### config.mk
export PLATFORM = asap7
export DESIGN_NAME = arm_shift_unit
export DESIGN_NICKNAME = d
export VERILOG_FILES = /design/src/rtl/arm_shift_pkg.sv /design/src/rtl/arm_shift_step.sv /design/src/rtl/arm_shift_unit.sv
export SDC_FILE = /design/constraint.sdc
export NUM_CORES = 1
export LEC_CHECK = 0
export BUFFER_PORTS_ARGS = -buffer_cell BUFx2_ASAP7_75t_R
export CAP_MARGIN = 20
export CORE_ASPECT_RATIO = 0.9
export CORE_MARGIN = 2
export CORE_UTILIZATION = 45
export CORNER = TC
export CTS_CLUSTER_DIAMETER = 40
export DETAILED_ROUTE_END_ITERATION = 10
export PLACE_DENSITY = 0.75
export SYNTH_ARGS = -nofsm -noshare
export SYNTH_HDL_FRONTEND = slang
export SYNTH_SLANG_ARGS = --single-unit
### constraint.sdc
# times in ps, capacitances in fF
create_clock -name clk -period 350 [get_ports clk]
set_clock_uncertainty 5 [all_clocks]
set_input_delay 17.5 -clock clk [delete_from_list [all_inputs] [get_ports clk]]
set_output_delay 17.5 -clock clk [all_outputs]
set_load 1 [all_outputs]
### src/rtl/arm_shift_pkg.sv
// Shared encodings and helpers for the ARM shifter_operand unit.
// Step size constant applies to builds with ARM_SHIFT_FAST_EN defined.
package arm_shift_pkg;

  localparam int WIDTH_DEF = 32;
  localparam int AMT_W_DEF = 8;
  localparam int CNT_W     = 6;

  localparam logic [3:0] STEP_BIG   = 4'd8;
  localparam logic [3:0] STEP_SMALL = 4'd1;

  typedef enum logic [2:0] {
    SH_LSL = 3'b000,
    SH_LSR = 3'b001,
    SH_ASR = 3'b010,
    SH_ROR = 3'b011,
    SH_RRX = 3'b100
  } shift_t;

  typedef enum logic [1:0] {
    ST_IDLE  = 2'd0,
    ST_SHIFT = 2'd1,
    ST_DONE  = 2'd2
  } state_t;

  // Reserved encodings fall back to LSL.
  function automatic shift_t norm_type(input logic [2:0] raw);
    if (raw <= 3'b100) begin
      return shift_t'(raw);
    end
    return SH_LSL;
  endfunction

  // Number of single-bit steps needed; the boundary results fall out of the iteration.
  function automatic logic [CNT_W-1:0] eff_count(input shift_t t,
                                                 input logic [AMT_W_DEF-1:0] amt);
    case (t)
      SH_LSL, SH_LSR: return (amt > 8'd33) ? 6'd33 : amt[CNT_W-1:0];
      SH_ASR:         return (amt > 8'd32) ? 6'd32 : amt[CNT_W-1:0];
      SH_ROR:         return ((amt != 8'd0) && (amt[4:0] == 5'd0)) ? 6'd32 : {1'b0, amt[4:0]};
      SH_RRX:         return 6'd1;
      default:        return 6'd0;
    endcase
  endfunction

endpackage

### src/rtl/arm_shift_step.sv
// One combinational shifter iteration: advances the word by 1 or 8 bit positions
// and reports the bit that left the word as the new carry.
module arm_shift_step
  import arm_shift_pkg::*;
#(
  parameter int WIDTH = WIDTH_DEF
) (
  input  logic [WIDTH-1:0] word,
  input  logic             carry,
  input  shift_t           shift_type,
  input  logic [3:0]       step_sz,
  output logic [WIDTH-1:0] next_word,
  output logic             next_carry
);

  logic                    big;
  logic signed [WIDTH-1:0] word_s;
  logic signed [WIDTH-1:0] asr_s;

  assign big    = (step_sz == STEP_BIG);
  assign word_s = word;
  assign asr_s  = big ? (word_s >>> 8) : (word_s >>> 1);

  always_comb begin
    next_word  = word;
    next_carry = carry;
    case (shift_type)
      SH_LSL: begin
        next_word  = big ? {word[WIDTH-9:0], 8'h00} : {word[WIDTH-2:0], 1'b0};
        next_carry = big ? word[WIDTH-8] : word[WIDTH-1];
      end
      SH_LSR: begin
        next_word  = big ? {8'h00, word[WIDTH-1:8]} : {1'b0, word[WIDTH-1:1]};
        next_carry = big ? word[7] : word[0];
      end
      SH_ASR: begin
        next_word  = asr_s;
        next_carry = big ? word[7] : word[0];
      end
      SH_ROR: begin
        next_word  = big ? {word[7:0], word[WIDTH-1:8]} : {word[0], word[WIDTH-1:1]};
        next_carry = next_word[WIDTH-1];
      end
      SH_RRX: begin
        next_word  = {carry, word[WIDTH-1:1]};
        next_carry = word[0];
      end
      default: begin
        next_word  = word;
        next_carry = carry;
      end
    endcase
  end

endmodule

### src/rtl/arm_shift_unit.sv
// Iterative ARM barrel shifter producing shifter_operand and shifter carry-out.
// Define ARM_SHIFT_FAST_EN to take 8-bit strides while at least 8 steps remain.
module arm_shift_unit
  import arm_shift_pkg::*;
#(
  parameter int WIDTH = WIDTH_DEF,
  parameter int AMT_W = AMT_W_DEF
) (
  input  logic             clk,
  input  logic             reset,
  input  logic             start,
  input  logic [WIDTH-1:0] value,
  input  logic [AMT_W-1:0] amount,
  input  logic [2:0]       shift_type,
  input  logic             carry_in,
  output logic             busy,
  output logic             done,
  output logic [WIDTH-1:0] result,
  output logic             carry_out
);

  state_t           state;
  shift_t           sh_type;
  logic [CNT_W-1:0] cnt;
  logic [3:0]       step_sz;
  logic [WIDTH-1:0] step_word;
  logic             step_carry;

`ifdef ARM_SHIFT_FAST_EN
  assign step_sz = (cnt >= 6'd8) ? STEP_BIG : STEP_SMALL;
`else
  assign step_sz = STEP_SMALL;
`endif

  arm_shift_step #(
    .WIDTH(WIDTH)
  ) u_step (
    .word      (result),
    .carry     (carry_out),
    .shift_type(sh_type),
    .step_sz   (step_sz),
    .next_word (step_word),
    .next_carry(step_carry)
  );

  // result/carry_out double as the working registers, so they hold once idle.
  always_ff @(posedge clk) begin
    if (reset) begin
      state     <= ST_IDLE;
      sh_type   <= SH_LSL;
      cnt       <= '0;
      busy      <= 1'b0;
      done      <= 1'b0;
      result    <= '0;
      carry_out <= 1'b0;
    end else begin
      case (state)
        ST_IDLE, ST_DONE: begin
          done <= 1'b0;
          if (start) begin
            result    <= value;
            carry_out <= carry_in;
            sh_type   <= norm_type(shift_type);
            cnt       <= eff_count(norm_type(shift_type), amount);
            busy      <= 1'b1;
            state     <= ST_SHIFT;
          end else begin
            state <= ST_IDLE;
          end
        end
        ST_SHIFT: begin
          if (cnt == '0) begin
            busy  <= 1'b0;
            done  <= 1'b1;
            state <= ST_DONE;
          end else begin
            result    <= step_word;
            carry_out <= step_carry;
            cnt       <= cnt - {2'b00, step_sz};
          end
        end
        default: begin
          busy  <= 1'b0;
          done  <= 1'b0;
          state <= ST_IDLE;
        end
      endcase
    end
  end

endmodule

; ---- Yosys cells after proc, flatten, opt, wreduce, memory -nomap -nowiden
; Cells that the tools add are included.
[totals]
register_bits = 46
inputBits = 47
output_inout_bits = 35
word_cells = 78
[classes]
addsub = 1
magnitude_cmp = 3
n_eq_ne = 17
mux = 30
bitwise = 1
reduce_logical = 18
[op_table]
columns = op, n
row1 = $pmux 32 s5, 1
row2 = $mux 32, 2
row3 = $pmux 32 s2, 1
row4 = $mux 6, 5
row5 = $pmux 6 s4, 1
row6 = $gt 8x6->1 const B, 2
row7 = $mux 3, 5
row8 = $eq 3x2->1 const B, 4
row9 = $pmux 6 s2, 1
row10 = $mux 1, 9
row11 = $ne 2x2->1 const B, 4
row12 = $reduce_and 4->1, 2
row13 = $reduce_bool 8->1, 1
row14 = $eq 3x1->1 const B, 2
row15 = $eq 3x3->1 const B, 2
row16 = $logic_not 3->1, 2
row17 = $logic_not 6->1, 1
row18 = $ne 6x1->1 const B, 1
row19 = $pmux 1 s2, 3
row20 = $reduce_or 2->1, 3
row21 = $sub 6x1->6 const B, 1
row22 = $logic_not 5->1, 1
row23 = $ne 5x1->1 const B, 1
row24 = $reduce_and 5->1, 1
row25 = other kinds (13), 14

; ---- Logic depth before layout (Yosys ltp)
; Gate-level depths: netlist of run 1.
[depth]
word_depth = 14
depth_mapped = 7
ltp_nobuf = 5

; ---- Modules after synthesis
; A second synthesis of run 1 with hierarchy kept.
[unflattened]
cells_unflattened = 604
hier_area_um2 = 69.517
[by_module_without_submodules]
columns = mod, instances, cells_per_inst, area_per_inst_um2, seq_area_each_um2
row1 = arm_shift_unit, 1, 325, 37.573, 13.414
row2 = arm_shift_step, 1, 279, 31.945, 0.000

; ---- Worst setup path after synthesis of run 1
; No wires, ideal clock.
[synth_timing]
path_kind = register to register
startpoint = reg cnt[1]
endpoint = reg result[20]
setup_time_ps = 20.1
arrival_time_ps = 264.8
t_required_ps = 324.9
setup_slack_ps = 60.1
path_stages_with_launch = 8
n_path_buf = 2
synth_period_minus_slack_ps = 289.9
cell_sequence = DFFHQNx1 > AND5x2 > AO211x2 > AO32x1 > BUFx6f > BUFx4f > AO21x1 > OA211x2
[synth_between]
elab_chain_cells = 3
[synth_rtl]
columns = element, line
row1 = start: declaration, arm_shift_unit.sv:24  ; logic [CNT_W-1:0] cnt;
row2 = start signal: assignment, arm_shift_unit.sv:64  ; cnt <= eff_count(norm_type(shift_type), amount);
row3 = start signal: assignment, arm_shift_unit.sv:79  ; cnt <= cnt - {2'b00, step_sz};
row4 = $logic_not 6->1, arm_shift_unit.sv:72  ; if (cnt == '0) begin
row5 = $ne 2x2->1 (no line), --
row6 = $reduce_and 4->1 (no line), --
row7 = end signal: assignment, arm_shift_unit.sv:61  ; result <= value;
row8 = end signal: assignment, arm_shift_unit.sv:77  ; result <= step_word;
row9 = end: declaration, arm_shift_unit.sv:18  ; output logic [WIDTH-1:0] result,
; Every way passes these cells.
; A chain may end at the register's enable or synchronous reset.

; ---- Worst setup path in the final report of run 1
[layout_timing]
startpoint = reg cnt[3]
endpoint = reg result[22]
; The elaborated chain is that of the path after synthesis.

==> results of run 1 <==
final timing paths:
path                                          start                 endpoint  slack [ps]  cells past startpoint
worst min register to register    done$_SDFFE_PP0P_        done$_SDFFE_PP0P_          52                      1
worst max-delay path            cnt[3]$_SDFFE_PP0P_  result[22]$_SDFFE_PP0P_          24                      6
worst min-delay path                  shift_type[1]  sh_type[1]$_SDFFE_PP0P_           5                      3
worst max register to register  cnt[3]$_SDFFE_PP0P_  result[22]$_SDFFE_PP0P_          24                      6
cells in the mapped netlist, drive strengths merged (2+ instances only):
master	number	area share [%]
AND3	8	1.7
BUF	24	5.3
XNOR2	3	1.1
OR2	2	0.41
AOI21	2	0.55
AOI211	2	0.83
XOR2	2	0.76
AO221	3	1.0
AO32	3	0.83
AND2	7	1.4
INV	52	5.4
OA21	4	0.96
AO21	39	8.0
NAND2	75	15
OR3	5	1.0
DFFHQN	46	32
OA211	73	20
OAI22	2	0.69
final cells by class:
| cell class | instances | area [sq um] |
|---|---|---|
| clock inverter | 1 | 0.0729 |
| clock buffer | 7 | 0.875 |
| multi-input combinational | 236 | 24.5 |
| timing repair buffer | 136 | 10.3 |
| inverter | 52 | 2.27 |
| tap | 66 | 1.92 |
| sequential | 46 | 13.4 |
| fill | 481 | 37.1 |
flip-flops by register name (all words and copies together) (netlist names):
name and count:
busy 1, carry_out 1, cnt 6, done 1, result 32, sh_type 3, state 2
layer usage:
layer | share of wire (%) | vias up | track usage, %
M1 | - | 1479 | -
M6 | 0 | 0 | 0
M5 | 6.0 | 0 | 2.87
M2 | 38 | 1941 | 15.2
M7 | 0 | - | 0
M3 | 46 | 258 | 12.5
M4 | 10 | 56 | 2.08
critical path, cell delays in order, from the launching register on:
cell and delay [ps]:
DFFHQNx1 76, AND5x2 51, AO211x2 35, AO32x2 48, BUFx3 43, AO21x1 24
OA211x2 26
power by group through the flow:
stage	Clock, mW	Combinational [mW]	Sequential, mW
after floorplan	0	0.181	0.222
after global placement	0	0.222	0.224
after detailed placement	0	0.223	0.224
after CTS	0.100	0.232	0.217
after global routing	0.105	0.245	0.219
final	0.100	0.232	0.217
cell usage in the layout (no fill, tap or decap):
cell type    n
AO32x2       1
AND3x1       8
NAND2x1     75
AND5x2       1
XNOR2x2      3
DFFHQNx1    46
AO21x1      39
OA21x2       4
AO221x1      3
AO211x2      1
BUFx3        8
AOI21x1      2
BUFx2      130
AND2x2       7
OA31x2       1
OR2x2        2
OR5x1        1
OAI21x1      1
XOR2x2       2
AOI211x1     2
AO32x1       2
INVx1       52
BUFx24       1
OR3x1        5
BUFx6f       4
INVx3        1
AOI221x1     1
OA211x2     73
OAI22x1      2
per-stage QoR:
stage	power [mW]	cell area, sq um
5_1_grt	0.568	53.4
2_1_floorplan	0.403	42.4
4_1_cts	0.550	53.3
6_report	0.550	53.4
3_5_place_dp	0.448	49.3
3_3_place_gp	0.446	49.3
cells by family after synthesis:
logic type	count (synthesis)	share of synthesized area, %
buf+inv	76	10.7
xor+xnor	5	1.89
simple gates	99	21.0
flops	46	31.6
compound gates	132	34.8
==> impl_metrics.toml, run 1 <==
[finish]
layout.nets = 524
layout-drive-gt1-share_pct = 50.0
stdcell_count = 544
n_antenna_cell = 0
area_growth_pct = 25.8
fin_util_pct = 59.0

[synthesis]
synth_seq_area_share_pct = 31.6
ys_types = 27
syn_area_sq_um = 42.4
synthCells = 358
ys_seq_elements = 46
synth_nets = 405
syn_area_per_cell_sq_um = 0.118
async_flop_share_pct = 0
yosys_warnings = 1
synth_top_flop_cell = "DFFHQNx1"

[floorplan]
die-area_sq_um = 188
chipHeight_um = 13.2
die_w_um = 14.2
num_rows = 33
io_pins = 82
core_sq_um = 90.5
start_util_pct = 46.9

[timing]
setup_ws_ps = 24.3
finalHoldViolations = 0
tightestPinTransition_ps = 129
slew_headroom_pct = 59.6
report.final.slew_viol_count = 0
rsz0062_at_grt = "no"
post-route-min-period_ps = 326
setup_viol = 0
timing.fmax_mhz = 3070
tns_ps = 0
post-route-period-util_pct = 93.1
timing.hold.ws_ps = 4.96

[clock_network]
clkTransAtPathRegs_ps = 44
clockBufferDepth = 2
tritoncts = "built"
ctsHoldBuffers = 42
cts-resized-gates = 0
cts_setup_buffers = 0
htreeDepth = 2
cts_root_buf = "BUFx2"
clk_latency_ps = 59
clkSinkCount = 46
numCtsBuffers = 5

[placement]
place_ws_ps = 33.8
hpwl_um = 772
place.gp.congestion = 0.576
portBuffers = 81
placedCellCount = 493

[critical_path]
critPathRequiredTime_ps = 390
cp-start-kind = "flip-flop"
crit_arrival_ps = 366
path_class = "reg2reg"
crit_fanout = 16
endpoint_kind = "flip-flop"

[pwr]
power.density_nw_per_um2 = 10300
p_int_uw = 359
p_comb_share_pct = 42.2
ir_drop_uv = 3590
clkPwrFrac_pct = 18.2
p_leak_nw = 43.9
p_sw_share_pct = 34.7
p_switching_uw = 191
seq_power_share_pct = 39.6

[routing]
wl_m2_um = 398
routedWlPerCell_um = 1.94
drc_errors = 0
drt_wl_total_mm = 1.06
dr_wl_m4_um = 108
via_per_inst = 6.86
num_vias = 3734
route.m3.wl_um = 486
drtIter0Drc = 141
drt-pass1-iter-count = 3
antenna_left = 0

[global_routing]
grtUsageTotal_pct = 6.67
grt_max_degree = 36
grt_first_pass_wirelength_mm = 1.67
grt-ovfl-total = 0
grt_pass1_vias = 3389

[run_status]
status = "finished, final reports clean"

[run]
cap_violations = 0

[min_path]
hold_path.class = "in2reg"
(Power assumes the default switching activity.)
==> inputs of run 2 (changes only) <==
BUFFER_PORTS_ARGS = -buffer_cell BUFx4_ASAP7_75t_R   (was -buffer_cell BUFx2_ASAP7_75t_R)
PLACE_DENSITY = 0.72   (was 0.75)
SYNTH_HIERARCHICAL = 1   (was default)
SYNTH_MINIMUM_KEEP_SIZE = 0   (was default)
==> run 2 against run 1 <==
  * Synthesized area is 64% higher
  * Clock-buffer cell count is 1 higher
  * Setup slack got worse by 15 ps
  * Via count is 71% higher
  * Critical endpoint is now result[4]$_SDFFE_PP0P_
==> impl_metrics.toml, run 2 <==
[floorplan]
start_util_pct = 46.0
die_w_um = 17.1
num_rows = 43
die-area_sq_um = 270
core_sq_um = 151
io_pins = 82
chipHeight_um = 15.8

[critical_path]
cp-start-kind = "flip-flop"
crit_fanout = 43
slowest_stage = "DFFHQNx1"
path_class = "reg2reg"
rr_worst_depth = 9
critPathTopFamily = "compound AO/OA/AOI/OAI gates"
rrSetupSlack_ps = 9
worstPathCellList = "INVx1, BUFx6f, NAND2x1, BUFx3, OAI21x1, OA33x2, AND3x1, AO21x1, OA211x2"
endpoint_kind = "flip-flop"
critPathBufInv = 3
critPathRequiredTime_ps = 402
crit_arrival_ps = 393
critPathMaxStageDelay_ps = 62
cp.depth = 9

[pwr]
p_sw_share_pct = 34.6
p_comb_share_pct = 52.8
seq_power_share_pct = 28.8
clkPwrFrac_pct = 18.4
p_int_uw = 450
power_uw = 688
p_switching_uw = 238
power.density_nw_per_um2 = 8740
ir_drop_uv = 2840
p_leak_nw = 71.6

[placement]
hpwl_mm = 1.46
place.gp.congestion = 0.614
portBuffers = 81

[synthesis]
yosysTopAreaCellShare_pct = 19.3
synthXorXnorAreaFrac_pct = 0.692
synth_comb_area_leader = "compound AO/OA/AOI/OAI gates"
synthAdderAreaFrac_pct = 0
synthCells = 604
syn_area_per_cell_sq_um = 0.115
synth-simple-area-share_pct = 24.0
syn_area_sq_um = 69.5
synth_seq_area_share_pct = 19.3
ys_types = 41
yosysMostFrequentCell = "AO21x1"
async_flop_share_pct = 0
synth_top_flop_cell = "DFFHQNx1"
synth_compound_area_share_pct = 44.9
synth_common_cells = "AO21x1, OA21x2, INVx1"
synth_top_area_cell = "DFFHQNx1"
yosys_warnings = 33
ys_seq_elements = 46
synth_area_leaders = "DFFHQNx1, AO21x1, OA21x2"

[clock_network]
cts_root_buf = "BUFx4"
tritoncts = "built"
ctsHoldBuffers = 3
clkSinkCount = 46
htreeDepth = 2
cts_setup_buffers = 0
clk_latency_ps = 60
cts-resized-gates = 0
numCtsBuffers = 5
clockBufferDepth = 2
clkTransAtPathRegs_ps = 29

[timing]
setup_viol = 0
finalHoldViolations = 0
slew_headroom_pct = 61.8
report.final.slew_viol_count = 0
post-route-period-util_pct = 97.4
tightestPinTransition_ps = 122
rsz0062_at_grt = "no"
timing.fmax_mhz = 2930
tns_ps = 0
post-route-min-period_ps = 341

[global_routing]
grt-ovfl-total = 0
grtUsageTotal_pct = 8.52
grt_max_degree = 44
grt_first_pass_wirelength_mm = 3.03
grt_pass1_vias = 5607

[run]
cap_violations = 0

[finish]
layout.nets = 704
fillCellCount = 772
final_cell_mix = "BUFx4, AO21x1, OA21x2, INVx1, AND3x1"
final_common_cell = "BUFx4"
top_regs = "result (32), cnt (6), sh_type (3)"
largest_reg_flops = 32
regMostFlops = "result"
n_antenna_cell = 0
layout-drive-gt1-share_pct = 45.6
area_growth_pct = 13.3

[routing]
via_per_inst = 8.56
drt_wl_total_mm = 1.98
drtIter0Drc = 210
drc_errors = 0
num_vias = 6371
routedWlPerCell_um = 2.67
antenna_left = 0
drt-pass1-iter-count = 4

[min_path]
hold_path.class = "in2reg"
whs_path_depth = 4

[run_status]
status = "finished, final reports clean"
==> run 2: final timing paths <==
check / from / endpoint
max: sh_type[2]$_SDFFE_PP0P_ / result[4]$_SDFFE_PP0P_
min: amount[4] / cnt[4]$_SDFFE_PP0P_
max reg2reg: sh_type[2]$_SDFFE_PP0P_ / result[4]$_SDFFE_PP0P_
min reg2reg: done$_SDFFE_PP0P_ / done$_SDFFE_PP0P_
==> run 2: final cells by class <==
cell class                 instances  area (sq um)  area share [%]
tap                               86          2.51            3.18
multi-input combinational        437          48.3            61.4
clock buffer                       8          1.27            1.61
inverter                          54          2.39            3.04
tie                                8         0.350           0.444
timing repair buffer             105          10.5            13.3
sequential                        46          13.4            17.0
==> run 2: cells by family (layout without fill, tap and decap cells) <==
family	Yosys count	in the layout
buf+inv	119	167
compound gates	253	253
other cells	2	8
simple gates	181	181
xor+xnor	3	3
flops	46	46
==> run 2: power by group through the flow <==
stage | clock network [mW] | logic (mW) | registers, mW
2_1_floorplan | 0 | 0.290 | 0.204
3_3_place_gp | 0 | 0.356 | 0.205
3_5_place_dp | 0 | 0.358 | 0.205
4_1_cts | 0.127 | 0.360 | 0.198
5_1_grt | 0.132 | 0.378 | 0.199
6_report | 0.127 | 0.364 | 0.198
==> run 2: stage by stage <==
stage	instances	hold WS (ps)	setup WS, ps	utilization (%)	cell area, sq um
floorplan	610	37.8	18.2	-	69.8
global placement	733	41.7	20.0	51.1	77.3
detailed placement	733	42.2	17.6	51.1	77.3
CTS	744	1.29	14.3	52.1	78.8
global route	744	0.439	2.03	52.1	78.8
finish	744	3.07	9.11	52.1	78.8
==> run 2: worst min-delay path, cell delays in order <==
cell      delay (ps)
BUFx4             23
NAND2x1           12
AO21x1            18
AOI221x1          14
==> run 2: per-layer routing <==
layer  GRT usage (%)  wire length, um  vias up
M7             0.192                3        -
M6                 0                0        2
M5              1.90               58        2
M4              3.21              270       62
M3              16.5              899      580
M2              19.6              750     3363
M1                 -                -     2362
